--- src/rtl/bch_pkg.sv ---
// Shared BCH(15,7) constants, GF(2^4) tables and encoder state type.
// Used by the serial encoder and the decode-side syndrome block.
package bch_pkg;

  localparam int N  = 15;
  localparam int K  = 7;
  localparam int NK = 8;

  // g(x) = x^8+x^7+x^6+x^4+1, product of the minimal polys of alpha and alpha^3
  localparam logic [8:0] GEN_POLY  = 9'h1D1;
  // GF(2^4) field polynomial x^4+x+1
  localparam logic [4:0] PRIM_POLY = 5'h13;

  // antilog: GF_EXP[i] = alpha^i; entry 15 wraps back to alpha^0
  localparam logic [3:0] GF_EXP [0:15] = '{
    4'h1, 4'h2, 4'h4, 4'h8, 4'h3, 4'h6, 4'hC, 4'hB,
    4'h5, 4'hA, 4'h7, 4'hE, 4'hF, 4'hD, 4'h9, 4'h1
  };

  // log: GF_LOG[a] = i with alpha^i = a; entry 0 is a don't-care
  localparam logic [3:0] GF_LOG [0:15] = '{
    4'h0, 4'h0, 4'h1, 4'h4, 4'h2, 4'h8, 4'h5, 4'hA,
    4'h3, 4'hE, 4'h9, 4'h7, 4'h6, 4'hD, 4'hB, 4'hC
  };

  typedef enum logic [1:0] {
    IDLE  = 2'd0,
    SHIFT = 2'd1,
    DONE  = 2'd2
  } bch_state_e;

  function automatic logic [3:0] gf_mul(
    input logic [3:0] a,
    input logic [3:0] b
  );
    logic [4:0] s;
    s = {1'b0, GF_LOG[a]} + {1'b0, GF_LOG[b]};
    if (s >= 5'd15) s = s - 5'd15;
    if (a == 4'h0 || b == 4'h0) return 4'h0;
    return GF_EXP[s[3:0]];
  endfunction

endpackage

--- src/rtl/bch_parity_lfsr.sv ---
// Serial divide-by-g(x) LFSR producing the 8-bit BCH parity remainder.
// Ports: clk, rst (sync), clr (zero remainder), en (shift bit_in), rem.
module bch_parity_lfsr
  import bch_pkg::*;
(
  input  logic          clk,
  input  logic          rst,
  input  logic          clr,
  input  logic          en,
  input  logic          bit_in,
  output logic [NK-1:0] rem
);

  logic [NK-1:0] rem_q;
  logic [NK-1:0] rem_d;
  logic          fb;

  // message enters at x^8, so feedback is input bit xor the top stage
  always_comb begin
    rem_d = rem_q;
    fb    = bit_in ^ rem_q[NK-1];
    if (clr) begin
      rem_d = '0;
    end else if (en) begin
      rem_d = {rem_q[NK-2:0], 1'b0}
            ^ (fb ? GEN_POLY[NK-1:0] : '0);
    end
  end

  always_ff @(posedge clk) begin
    if (rst) rem_q <= '0;
    else     rem_q <= rem_d;
  end

  assign rem = rem_q;

endmodule

--- src/rtl/bch_encoder_serial.sv ---
// Systematic BCH(15,7) encoder, one message bit per clock, MSB first.
// Ports: clk, rst (sync), in_valid/in_ready/in_msg, out_valid/out_ready/out_codeword, busy.
module bch_encoder_serial
  import bch_pkg::*;
(
  input  logic          clk,
  input  logic          rst,
  input  logic          in_valid,
  output logic          in_ready,
  input  logic [K-1:0]  in_msg,
  output logic          out_valid,
  input  logic          out_ready,
  output logic [N-1:0]  out_codeword,
  output logic          busy
);

  bch_state_e    state_q;
  bch_state_e    state_d;
  logic [2:0]    cnt_q;
  logic [2:0]    cnt_d;
  logic [K-1:0]  msg_q;
  logic [K-1:0]  msg_d;
  logic          accept;
  logic          shift_en;
  logic          msg_bit;
  logic [NK-1:0] rem;

  assign shift_en = (state_q == SHIFT);
  assign msg_bit  = msg_q[3'd6 - cnt_q];

  always_comb begin
    state_d = state_q;
    cnt_d   = cnt_q;
    msg_d   = msg_q;
    accept  = 1'b0;
    unique case (state_q)
      IDLE: begin
        if (in_valid) begin
          accept  = 1'b1;
          msg_d   = in_msg;
          cnt_d   = 3'd0;
          state_d = SHIFT;
        end
      end
      SHIFT: begin
        if (cnt_q == 3'd6) begin
          cnt_d   = 3'd0;
          state_d = DONE;
        end else begin
          cnt_d = cnt_q + 3'd1;
        end
      end
      DONE: begin
        if (out_ready) state_d = IDLE;
      end
      default: state_d = IDLE;
    endcase
  end

  always_ff @(posedge clk) begin
    if (rst) begin
      state_q <= IDLE;
      cnt_q   <= 3'd0;
      msg_q   <= '0;
    end else begin
      state_q <= state_d;
      cnt_q   <= cnt_d;
      msg_q   <= msg_d;
    end
  end

  bch_parity_lfsr u_lfsr (
    .clk    (clk),
    .rst    (rst),
    .clr    (accept),
    .en     (shift_en),
    .bit_in (msg_bit),
    .rem    (rem)
  );

  assign in_ready     = (state_q == IDLE);
  assign out_valid    = (state_q == DONE);
  assign busy         = (state_q != IDLE);
  assign out_codeword = {msg_q, rem};

endmodule

--- config.mk ---
export PLATFORM = ihp-sg13g2
export DESIGN_NAME = bch_encoder_serial
export DESIGN_NICKNAME = d
export VERILOG_FILES = /design/src/rtl/bch_pkg.sv /design/src/rtl/bch_parity_lfsr.sv /design/src/rtl/bch_encoder_serial.sv
export SDC_FILE = /design/constraint.sdc
export NUM_CORES = 1
export LEC_CHECK = 0
export BUFFER_PORTS_ARGS = -buffer_cell sg13g2_buf_2
export CAP_MARGIN = 20
export CORE_AREA = 20 20 83 86
export DETAILED_ROUTE_END_ITERATION = 8
export DIE_AREA = 0 0 103 106
export PLACE_DENSITY_LB_ADDON = 0.25
export SKIP_LAST_GASP = 1
export SLEW_MARGIN = 20
export SYNTH_ARGS = -nofsm -noshare
export SYNTH_HDL_FRONTEND = slang
export SYNTH_SLANG_ARGS = --single-unit
--- constraint.sdc ---
create_clock -name clk -period 2.6 [get_ports clk]
set_input_delay 0.26 -clock clk [delete_from_list [all_inputs] [get_ports clk]]
set_output_delay 0.26 -clock clk [all_outputs]
set_load 0.01 [all_outputs]
* Word level (Yosys, flattened, before mapping)
Cells that the tools add are included.
** Word-level totals
- Input bits :: 11
- Output and inout bits :: 18
- Flip-flop bits (word level) :: 20
- Word-level logic and storage cells :: 34
** Cells by class
- Eq/ne operators :: 6
- Bitwise logic cells :: 2
- Add/sub/neg operators :: 2
- Reductions and logical operators :: 7
- Order comparisons :: 1
- Muxes and demuxes :: 12
** Operators by type and width (number)
- 2-to-1 mux 8 bit :: 1
- XOR 8 bit :: 1
- 2-to-1 mux 2 bit :: 3
- 2-to-1 mux 3 bit :: 2
- one-hot mux 2 bit (3 select lines) :: 1
- one-hot mux 3 bit (2 select lines) :: 1
- < comparator 3 x 4 -> 1 bit, second input constant :: 1
- inequality test 2 x 1 -> 1 bit, second input constant :: 2
- AND reduction 2 bit :: 2
- nonzero test 2 bit :: 2
- adder 3 x 1 -> 3 bit, second input constant :: 1
- binary-select mux 1 bit (select 3 bit) :: 1
- equality test 3 bit, second input constant :: 1
- 2-to-1 mux 1 bit :: 3
- AND reduction 3 bit :: 1
- subtractor 3 bit, first input constant :: 1
- equality test 2 x 1 -> 1 bit, second input constant :: 1
- equality test 2 bit, second input constant :: 1
- zero test 2 bit :: 1
- inequality test 2 bit, second input constant :: 1
- OR reduction 2 bit :: 1
- XOR 1 bit :: 1

* Depth between registers and ports, before layout
Gate-level depths: netlist of run 1.
- Word-level depth :: 6
- Gate-level depth with buffers :: 7

* Hierarchy
From an unflattened synthesis of run 1, not the netlist that was laid out.
** Second synthesis, totals
- Cells, all modules :: 119
- Area, all modules :: 1885.1 µm²
** Modules (own cells, without submodules)
- bch_encoder_serial :: cells an instance 74, area each 1128.5 µm², instances 1
- bch_parity_lfsr :: cells an instance 45, area each 756.6 µm², instances 1

* Worst setup path after synthesis of run 1
Ideal clock, no wire load.
- Kind :: reg-to-reg
- Start :: register cnt_q[2]
- End :: register u_lfsr.rem_q[7] (netlist: u_lfsr.rem[7])
- Clock period less this slack :: 1075 ps
- Path slack :: 1525 ps
- Required time :: 2478 ps
- Setup time :: 122 ps
- Arrival :: 953 ps
- Buffers on the path :: 1
- Stages on the path, launching flop included :: 7
- Cell sequence :: dfrbpq_1 > buf_8 > mux4_1 > nor2b_1 > a21o_1 > mux2_1 > mux2_1
** On the way
- Word-level cells in the longest chain between the ends :: 6
** Ends and longest elaborated chain
- start: declaration :: RTL line bch_encoder_serial.sv:19 : logic [2:0] cnt_q;
- start signal: assignment :: RTL line bch_encoder_serial.sv:67 : cnt_q <= cnt_d;
- subtractor 3 bit :: RTL line bch_encoder_serial.sv:29 : assign msg_bit = msg_q[3'd6 - cnt_q];
- binary-select mux 1 bit (select 3 bit) :: RTL line bch_encoder_serial.sv:29
- 2-to-1 mux 1 bit (implied by the code) :: RTL line bch_encoder_serial.sv:29
- XOR 1 bit :: RTL line bch_parity_lfsr.sv:21 : fb = bit_in ^ rem_q[NK-1];
- 2-to-1 mux 8 bit :: RTL line bch_parity_lfsr.sv:26 : ^ (fb ? GEN_POLY[NK-1:0] : '0);
- XOR 8 bit :: RTL line bch_parity_lfsr.sv:26
- end signal: assignment :: RTL line bch_parity_lfsr.sv:32 : else rem_q <= rem_d;
- end: declaration :: RTL line bch_parity_lfsr.sv:14 : logic [NK-1:0] rem_q;
Every way passes these cells. The select of a mux whose other input is x is not followed.
A chain may end at the register's enable or synchronous reset.

* Worst setup path in the final report of run 1
- Start :: register state_q[0]
- End :: register u_lfsr.rem_q[4] (netlist: u_lfsr.rem[4])
** On the way
- Word-level cells in the longest chain between the ends :: 3
- Elaborated cells on any way between the ends :: 4
- Those cells by class :: 1 x eq/ne; 1 x mux; 2 x reduce/logical
** Ends and longest elaborated chain
- start: declaration :: RTL line bch_encoder_serial.sv:17 : bch_state_e state_q;
- start signal: assignment :: RTL line bch_encoder_serial.sv:66 : state_q <= state_d;
- zero test 2 bit :: RTL line bch_encoder_serial.sv:36 : unique case (state_q)
- 2-to-1 mux 1 bit :: RTL line bch_encoder_serial.sv:36
- OR reduction 2 bit (no line)
Several ways; a longest one is shown, not always the timed one.

==> results of run 1 <==
metal layers:
layer | wire, um | up-vias | track usage (%)
Metal2 | 2130 | 436 | 15.2
Metal4 | 134 | 0 | 0
Metal1 | - | 529 | -
Metal5 | 0 | - | 0
Metal3 | 1530 | 36 | 6.98
synthesized netlist by cell type:
master,number
o21ai_1,9
dfrbpq_1,20
buf_2,2
mux2_1,4
or2_1,1
nand3_1,4
nand4_1,1
a21oi_1,17
nand3b_1,1
xnor2_1,1
a22oi_1,1
nand2_1,25
buf_1,4
nor2b_1,3
inv_1,7
nor2_1,10
tiehi,1
a21o_1,2
buf_8,1
nor3_1,1
mux4_1,1
and2_1,2
nor4_1,8
final cells by class:
cell class / instances / area [um2] / area share, %
clock buffers: 5 / 45.4 / 1.92
tie cells: 20 / 145 / 6.13
multi-input cells: 91 / 862 / 36.4
repair buffers: 34 / 298 / 12.6
flip-flops and latches: 20 / 980 / 41.4
inverters: 7 / 38.1 / 1.61
worst max-delay path by stage:
stage	from	to	slack [ns]	cells past startpoint
final	state_q[0]$_SDFFE_PP0P_	u_lfsr.rem[4]$_SDFFE_PP0P_	1.42	7
after global routing	state_q[0]$_SDFFE_PP0P_	u_lfsr.rem[4]$_SDFFE_PP0P_	1.30	7
after CTS	state_q[0]$_SDFFE_PP0P_	u_lfsr.rem[4]$_SDFFE_PP0P_	1.43	7
after detailed placement	cnt_q[2]$_SDFFE_PP0P_	u_lfsr.rem[7]$_SDFFE_PP0P_	1.43	5
after global placement	cnt_q[2]$_SDFFE_PP0P_	u_lfsr.rem[7]$_SDFFE_PP0P_	1.47	5
after floorplan	cnt_q[2]$_SDFFE_PP0P_	u_lfsr.rem[7]$_SDFFE_PP0P_	1.53	6
sequential cells by signal, indices dropped and copies added (netlist names):
signal      flops
cnt_q           3
msg_q           7
state_q         2
u_lfsr.rem      8
cell families (layout without fill, tap and decap cells):
| logic type | Yosys count | count (layout) | synth area share [%] |
|---|---|---|---|
| XOR/XNOR | 1 | 1 | 0.741 |
| AO/OA/AOI/OAI | 29 | 29 | 13.9 |
| other | 1 | 20 | 0.371 |
| flip-flops | 20 | 20 | 50.0 |
| multiplexers | 5 | 5 | 5.65 |
| buffers and inverters | 14 | 46 | 5.56 |
| AND/OR/NAND/NOR | 56 | 56 | 23.7 |
power by group through the flow:
| stage | Clock, mW | Sequential (mW) | Combinational (mW) |
|---|---|---|---|
| 3_3_place_gp | 0 | 0.440 | 0.0572 |
| 4_1_cts | 0.107 | 0.433 | 0.0587 |
| 2_1_floorplan | 0 | 0.440 | 0.0357 |
| 5_1_grt | 0.119 | 0.433 | 0.0653 |
| 6_report | 0.100 | 0.433 | 0.0589 |
| 3_5_place_dp | 0 | 0.440 | 0.0584 |
worst max-delay path, stage by stage, from the launching register on:
cell	delay, ns
dfrbpq_1	0.23
or2_1	0.11
inv_1	0.06
a21o_1	0.19
buf_1	0.16
nor4_1	0.17
o21ai_1	0.12
nand3_1	0.04
stage by stage:
stage | hold WS (ns) | setup slack (ns) | total power, mW
after floorplan | 0.306 | 1.53 | 0.476
after global placement | 0.300 | 1.47 | 0.497
after detailed placement | 0.307 | 1.43 | 0.499
after CTS | 0.222 | 1.43 | 0.598
after global routing | 0.206 | 1.30 | 0.617
final | 0.235 | 1.42 | 0.592
==> impl_metrics.json, run 1 <==
{
  "hold_path_depth": 3,
  "timing.rr.start": "state_q[0]$_SDFFE_PP0P_",
  "cts_tree": "built",
  "intPower_uw": 489,
  "numCtsBuffers": 5,
  "ys_seq_elements": 20,
  "antenna_found_initial": 0,
  "placedCellCount": 172,
  "p_clk_share_pct": 16.9,
  "grt_max_degree": 9,
  "rows": 16,
  "clockBufferDepth": 2,
  "drt_first_pass_iters": 4,
  "synth-seq-area-share_pct": 50.0,
  "hold_class": "in -> reg",
  "worst-r2r-setup-slack_ns": 1.42,
  "r2r_end": "u_lfsr.rem[4]$_SDFFE_PP0P_",
  "drv_fanout": 0,
  "routedWlPerCell_um": 21.5,
  "dpl_cell_area_um2": 2320,
  "clock-root-buffer": "buf_2",
  "grt_pass1_vias": 880,
  "clock_skew_ns": 0.00686,
  "fill_cells": 207,
  "final_util_pct": 62.7,
  "worstMarginPinSlew_ns": 0.226,
  "synth_top_area_cell": "dfrbpq_1",
  "cap_violations": 0,
  "cp_data_arrival_time_ns": 1.26,
  "period_share_pct": 45.4,
  "diodes": 0,
  "gp_congestion": 0.504,
  "worstPathRequired_ns": 2.68,
  "initial_utilization_pct": 51.9,
  "yosysWarnings": 1,
  "rsz0062_at_grt": "false",
  "synth.avg_cell_area_um2": 15.5,
  "die_x_um": 103,
  "dieArea_um2": 10900,
  "nWellTaps": 0,
  "power.share.sequential_pct": 73.1,
  "crit_type": "reg -> reg",
  "startpoint_type": "register",
  "grt_pass1_wl_um": 5970,
  "clock-sinks": 20,
  "synth_cell_type_count": 23,
  "layout-drive-gt1-share_pct": 18.6,
  "fmax_ghz": 0.846,
  "layout_commonest_cell": "buf_2",
  "drv_slew": 0,
  "p_comb_share_pct": 9.9,
  "die_h_um": 106,
  "outcome": "finished, final reports clean",
  "finalSetupViolCount": 0,
  "layout_common_cells": "buf_2 (33), nand2_1 (25), dfrbpq_1 (20), tiehi (20), a21oi_1 (17)",
  "end_kind": "register",
  "synth_top_area_share_pct": 50.0,
  "synthTopCellsByArea": "dfrbpq_1 (50%), nand2_1 (9.3%), a21oi_1 (7.9%)",
  "grt_overflow": 0,
  "holdCritStartpoint": "in_msg[1]",
  "gr-usage-all-layers_pct": 5.23,
  "viasPerCell": 5.66,
  "clkLatencyLatePin_ns": 0.20,
  "drc": 0,
  "syn_inst": 126,
  "worst_slew_margin_rel_pct": 91.0,
  "layout_min_cycle_time_ns": 1.18,
  "pwr_density_cell_nw_per_um2": 250,
  "fp.coreArea_um2": 3770,
  "wl_um": 3800,
  "reg2regPathDepth": 7,
  "final_net_count": 190,
  "vias": 1001,
  "area_delta_synth_final_pct": 20.9,
  "synth_area_um2": 1960,
  "swShare_pct": 17.5,
  "finalHoldViolations": 0,
  "port-buffer-count": 28,
  "cts_hold_buf": 0,
  "cts_setup_buffers": 0,
  "fin_area_um2": 2370,
  "setup_tns_ns": 0,
  "peakVddDrop_mv": 3.85,
  "holdPathEnd": "msg_q[1]$_SDFFE_PP0P_",
  "critPathMaxFanout": 8,
  "h-tree-depth": 2,
  "hpwl_um": 3090,
  "drt-initial-drc-count": 91,
  "cts.clk_slew.worst_paths_ns": 0.06,
  "cts.repair.resized": 0,
  "p_leak_nw": 97.3,
  "final_cells": 177,
  "switchingPower_uw": 103,
  "antenna_left": 0,
  "pin_count": 29
}
No activity file was read; power rests on OpenSTA's default activity.
==> run 2: changes to the inputs <==
--- a/config.mk
+++ b/config.mk
@@ -5,6 +5,7 @@
 export SDC_FILE = /design/constraint.sdc
 export NUM_CORES = 1
 export LEC_CHECK = 0
+export ABC_AREA = 1
 export BUFFER_PORTS_ARGS = -buffer_cell sg13g2_buf_2
 export CAP_MARGIN = 20
 export CORE_AREA = 20 20 83 86
==> constraint.sdc (replaced) <==
create_clock -name clk -period 1.2 [get_ports clk]
set_input_delay 0.12 -clock clk [delete_from_list [all_inputs] [get_ports clk]]
set_output_delay 0.12 -clock clk [all_outputs]
set_load 0.01 [all_outputs]
==> run 2 against run 1 <==
Net effect:
- sequential share of layout area hardly changed
- worst hold slack got worse by 0.16 ns
- synthesized cell count up 4.0%
- critical path type unchanged
- critical endpoint is now u_lfsr.rem[7]$_SDFFE_PP0P_
- highest routed layer unchanged
==> impl_metrics.json, run 2 <==
{
  "p_comb_share_pct": 12.0,
  "hold_class": "in -> reg",
  "routedWlPerCell_um": 19.6,
  "port-buffer-count": 28,
  "layout_min_cycle_time_ns": 1.09,
  "dieArea_um2": 10900,
  "finalSetupViolCount": 0,
  "pin_count": 29,
  "grt_max_degree": 9,
  "synth_area_um2": 1900,
  "clkLatencyLatePin_ns": 0.19,
  "layout-drive-gt1-share_pct": 26.7,
  "synth_top_area_cell": "dfrbpq_1",
  "largest_reg_flops": 8,
  "p_leak_nw": 93.1,
  "finalHoldViolations": 0,
  "cts.clk_slew.worst_paths_ns": 0.06,
  "intPower_mw": 1.09,
  "crit_slowest_cell": "dfrbpq_2",
  "path_delay_family": "simple AND/OR/NAND/NOR gates",
  "gp_congestion": 0.520,
  "worst_slew_margin_rel_pct": 92.0,
  "setup_tns_ns": 0,
  "clock_skew_ns": 0.00190,
  "outcome": "finished, final reports clean",
  "synth.avg_cell_area_um2": 14.5,
  "grt_pass1_vias": 1000,
  "die_x_um": 103,
  "peakVddDrop_mv": 4.61,
  "startpoint_type": "register",
  "swShare_pct": 18.5,
  "ys.flop_type": "dfrbpq_1",
  "drt-initial-drc-count": 60,
  "area_delta_synth_final_pct": 25.1,
  "grt_pass1_wl_um": 5840,
  "fp.coreArea_um2": 3770,
  "clock-sinks": 20,
  "clockBufferDepth": 2,
  "ys_seq_elements": 20,
  "worstPathRequired_ns": 1.28,
  "final_net_count": 200,
  "cpMostUsedCell": "nand3_1",
  "yosysWarnings": 1,
  "initial_utilization_pct": 50.3,
  "die_h_um": 106,
  "layout_common_cells": "buf_2 (33), nand2_1 (24), tiehi (20)",
  "ff_latch_area_um2": 983,
  "end_kind": "register",
  "cts_hold_buf": 0,
  "diodes": 0,
  "antenna_left": 0,
  "ys_top_cells_by_count": "nand2_1 (24), dfrbpq_1 (20), a21oi_1 (18), inv_1 (17)",
  "power.share.sequential_pct": 71.7,
  "critPathMaxFanout": 6,
  "fmax_ghz": 0.913,
  "yosysMostFrequentCell": "nand2_1",
  "grt_overflow": 0,
  "final_util_pct": 62.9,
  "rows": 16,
  "drc": 0,
  "wl_um": 3670,
  "hpwl_um": 2880,
  "syn_inst": 131,
  "critPathMaxStageDelay_ns": 0.24,
  "crit_type": "reg -> reg",
  "crit_chain": "inv_4, nand2_2, nor2_2, nor2_1, nand3_1, nand3_1, buf_4, nand3_1, nand2_1, nor2b_1",
  "drv_slew": 0,
  "fill_cells": 225,
  "cp_data_arrival_time_ns": 1.17,
  "period_share_pct": 91.2,
  "p_clk_share_pct": 16.4,
  "finalHoldWorstSlack_ns": 0.0712,
  "gr-usage-all-layers_pct": 4.95,
  "vias": 989,
  "critPathBufInv": 2,
  "synth_cell_type_count": 20,
  "nWellTaps": 0,
  "pwr_density_cell_nw_per_um2": 561,
  "numCtsBuffers": 5,
  "switchingPower_uw": 247,
  "clock-root-buffer": "buf_2",
  "cap_violations": 0,
  "layout_commonest_cell": "buf_2",
  "worstMarginPinSlew_ns": 0.202,
  "drt_first_pass_iters": 4,
  "viasPerCell": 5.29,
  "antenna_found_initial": 0,
  "rsz0062_at_grt": "false",
  "synth-seq-area-share_pct": 51.6,
  "synthTopCellsByArea": "dfrbpq_1 (52%), nand2_1 (9.2%), a21oi_1 (8.6%)",
  "drv_fanout": 0,
  "synth_top_area_share_pct": 51.6,
  "h-tree-depth": 2,
  "multi_input_comb_area_um2": 778,
  "cts_tree": "built"
}
## run 2: stage by stage
step / instances / setup slack, ns / power, mW / area (um2)
after detailed placement: 181 / 0.0959 / 1.13 / 2310
after global routing: 187 / 0.00651 / 1.38 / 2380
final: 187 / 0.105 / 1.33 / 2380
after global placement: 181 / 0.155 / 1.12 / 2310
after CTS: 186 / 0.0774 / 1.34 / 2360
after floorplan: 150 / 0.233 / 1.06 / 2040
## run 2: final cells by class
class,count,share of cell area (%)
Clock buffer,5,1.91
Inverter,20,4.97
Timing Repair Buffer,34,12.8
Multi-Input combinational cell,88,32.8
Tie cell,20,6.11
Sequential cell,20,41.4
## run 2: repair_timing
action | 4_1_cts | 5_1_grt
gates resized for setup | 0 | 2
endpoints found under the setup margin | 0 | 3
setup buffers | 0 | 1
## run 2: path summary, 6_finish.rpt
check / depth (start not counted) / slack [ns] / to / startpoint
max: 10 / 0.11 / u_lfsr.rem[7]$_SDFFE_PP0P_ / cnt_q[0]$_SDFFE_PP0P_
min: 2 / 0.07 / state_q[0]$_SDFFE_PP0P_ / rst
max reg2reg: 10 / 0.11 / u_lfsr.rem[7]$_SDFFE_PP0P_ / cnt_q[0]$_SDFFE_PP0P_
min reg2reg: 2 / 0.31 / msg_q[2]$_SDFFE_PP0P_ / msg_q[2]$_SDFFE_PP0P_
## run 2: power groups by stage
stage          combinational [mW]  sequential [mW]  clock [mW]
3_5_place_dp                0.156            0.969           0
4_1_cts                     0.159            0.954       0.229
2_1_floorplan              0.0935            0.970           0
6_report                    0.160            0.955       0.218
3_3_place_gp                0.153            0.968           0
5_1_grt                     0.180            0.957       0.244
## run 2: logic make-up after synthesis
| family | count (synthesis) | share of synthesized area [%] |
|---|---|---|
| AOI/OAI and AO/OA | 29 | 14.1 |
| and+or+nand+nor | 59 | 27.0 |
| DFF | 20 | 51.6 |
| other | 1 | 0.382 |
| buffers and inverters | 22 | 6.98 |
## run 2: per-layer routing
layer	share of wire, %	wire length (um)	global-route usage, %
Metal2	52	1900	12.5
Metal4	4.0	148	0.276
Metal3	44	1620	7.77
Metal5	0	0	0
==> run 3: changes to the inputs <==
--- a/config.mk
+++ b/config.mk
@@ -8,9 +8,9 @@
 export ABC_AREA = 1
 export BUFFER_PORTS_ARGS = -buffer_cell sg13g2_buf_2
 export CAP_MARGIN = 20
-export CORE_AREA = 20 20 83 86
+export CORE_MARGIN = 20
+export CORE_UTILIZATION = 40
 export DETAILED_ROUTE_END_ITERATION = 8
-export DIE_AREA = 0 0 103 106
 export PLACE_DENSITY_LB_ADDON = 0.25
 export SKIP_LAST_GASP = 1
 export SLEW_MARGIN = 20
==> run 3 against run 2 <==
Net effect:
- non-clock buffer count stayed put
- clock power is 2% higher
- first-iteration DRC count is 27% lower
- critical path depth stayed put
- combinational power is 3% lower
- worst hold slack worse by 0.0044 ns
- count of clock-buffer cells in the layout stayed put
- final cell count stayed put
- via count is 6.7% lower
- worst setup slack better by 0.013 ns
- flip-flop and latch count stayed put
- largest cell class unchanged
- highest routed layer unchanged
==> impl_metrics.json, run 3 (synthesized netlist as in run 2, its figures left out) <==
{
  "worstPathRequired_ns": 1.28,
  "period_share_pct": 90.2,
  "port-buffer-count": 28,
  "clockBufferDepth": 2,
  "p_comb_share_pct": 11.7,
  "intPower_mw": 1.08,
  "die_x_um": 109,
  "grt_pass1_wl_um": 5710,
  "setup_tns_ns": 0,
  "cts_tree": "built",
  "final_util_pct": 53.8,
  "fp.coreArea_um2": 4410,
  "worst_slew_margin_rel_pct": 91.9,
  "viasPerCell": 4.94,
  "cts_hold_buf": 0,
  "finalHoldViolations": 0,
  "initial_utilization_pct": 43.0,
  "cp-endpoint": "u_lfsr.rem[7]$_SDFFE_PP0P_",
  "p_clk_share_pct": 16.8,
  "cap_violations": 0,
  "clock_skew_ns": 0.00636,
  "gr-usage-all-layers_pct": 4.39,
  "rows": 17,
  "wl_metal4_um": 30,
  "grt_pass1_vias": 954,
  "fin_area_um2": 2370,
  "pwr_density_cell_nw_per_um2": 562,
  "layout-drive-gt1-share_pct": 26.2,
  "drc": 0,
  "switchingPower_uw": 248,
  "grt_overflow": 0,
  "largest_reg_flops": 8,
  "layout_min_cycle_time_ns": 1.08,
  "worstSetupStartpoint": "cnt_q[1]$_SDFFE_PP0P_",
  "routedWlPerCell_um": 18.6,
  "drt-initial-drc-count": 44,
  "dpl_cell_area_um2": 2310,
  "hold_class": "in -> reg",
  "worst-r2r-setup-slack_ns": 0.12,
  "worstMarginPinSlew_ns": 0.203,
  "antenna_found_initial": 0,
  "p_leak_nw": 133,
  "h-tree-depth": 2,
  "final_net_count": 200,
  "placedCellCount": 181,
  "crit_type": "reg -> reg",
  "drt_first_pass_iters": 3,
  "cts.clk_slew.worst_paths_ns": 0.06,
  "finalSetupViolCount": 0,
  "grt_max_degree": 9,
  "dieArea_um2": 11900,
  "wl_metal3_um": 1450,
  "power.share.sequential_pct": 71.6,
  "swShare_pct": 18.6,
  "critPathMaxFanout": 7,
  "drv_fanout": 0,
  "fmax_ghz": 0.924,
  "vias": 923,
  "clock-sinks": 20,
  "timing.rr.start": "cnt_q[1]$_SDFFE_PP0P_",
  "pin_count": 29,
  "layout_common_cells": "buf_2 (33), nand2_1 (24), tiehi (20)",
  "nWellTaps": 0,
  "finalHoldWorstSlack_ns": 0.0667,
  "outcome": "finished, final reports clean",
  "numCtsBuffers": 5,
  "fill_cells": 275,
  "startpoint_type": "register",
  "wl_um": 3490,
  "antenna_left": 0,
  "cp_data_arrival_time_ns": 1.17,
  "peakVddDrop_mv": 5.85,
  "r2r_end": "u_lfsr.rem[7]$_SDFFE_PP0P_",
  "area_delta_synth_final_pct": 25.0,
  "end_kind": "register",
  "drv_slew": 0,
  "wl_metal2_um": 2010,
  "clkLatencyLatePin_ns": 0.20,
  "die_h_um": 109,
  "final_cells": 187,
  "layout_commonest_cell": "buf_2",
  "gp_congestion": 0.546,
  "clock-root-buffer": "buf_2",
  "hpwl_um": 2860,
  "diodes": 0,
  "reg2regPathDepth": 10
}
-- run 3: repair_timing --
| action | CTS | global route |
|---|---|---|
| setup buffers | 0 | 1 |
| hold endpoints to repair | 0 | 0 |
| setup endpoints to repair | 0 | 3 |
| gates resized for setup | 0 | 1 |
-- run 3: routing by layer --
metal | vias up | track usage (%) | part of all wire, %
Metal5 | - | 0 | 0
Metal1 | 528 | - | -
Metal3 | 10 | 6.72 | 42
Metal2 | 385 | 11.4 | 58
Metal4 | 0 | 0 | 0.86
-- run 3: worst min path at each step --
| stage | start | to | slack, ns | cells after the start |
|---|---|---|---|---|
| final | rst | state_q[0]$_SDFFE_PP0P_ | 0.07 | 2 |
| after global routing | rst | state_q[0]$_SDFFE_PP0P_ | 0.05 | 2 |
| after CTS | rst | state_q[0]$_SDFFE_PP0P_ | 0.06 | 2 |
| after detailed placement | rst | state_q[0]$_SDFFE_PP0P_ | 0.27 | 2 |
| after global placement | rst | state_q[0]$_SDFFE_PP0P_ | 0.27 | 2 |
| after floorplan | rst | cnt_q[1]$_SDFFE_PP0P_ | 0.17 | 1 |
-- run 3: layout make-up --
type,count,area [um2],share of cell area (%)
clock buffers,5,45.4,1.91
inverters,20,118,4.97
repair buffers,34,305,12.8
flip-flops and latches,20,982,41.4
multi-input cells,88,778,32.8
tie cells,20,145,6.12
-- run 3: through the flow --
stage	power, mW	setup slack [ns]
floorplan	1.06	0.233
global placement	1.12	0.153
global route	1.39	-0.00219
CTS	1.34	0.0854
finish	1.33	0.118
detailed placement	1.13	0.104
-- run 3: worst max-delay path, stage by stage, from the launching register on --
cell,delay [ns]
dfrbpq_1,0.27
nand2_2,0.08
nand2_1,0.04
nand2_1,0.06
inv_1,0.07
nand2_2,0.06
nand3_1,0.05
buf_4,0.10
nand3_1,0.10
nand2_1,0.05
nor2b_1,0.08
-- run 3: power groups by stage --
stage               Combinational [mW]  Clock [mW]  Sequential [mW]
floorplan                       0.0935           0            0.970
global placement                 0.153           0            0.968
detailed placement               0.157           0            0.969
CTS                              0.157       0.231            0.953
global route                     0.177       0.256            0.955
finish                           0.156       0.223            0.954
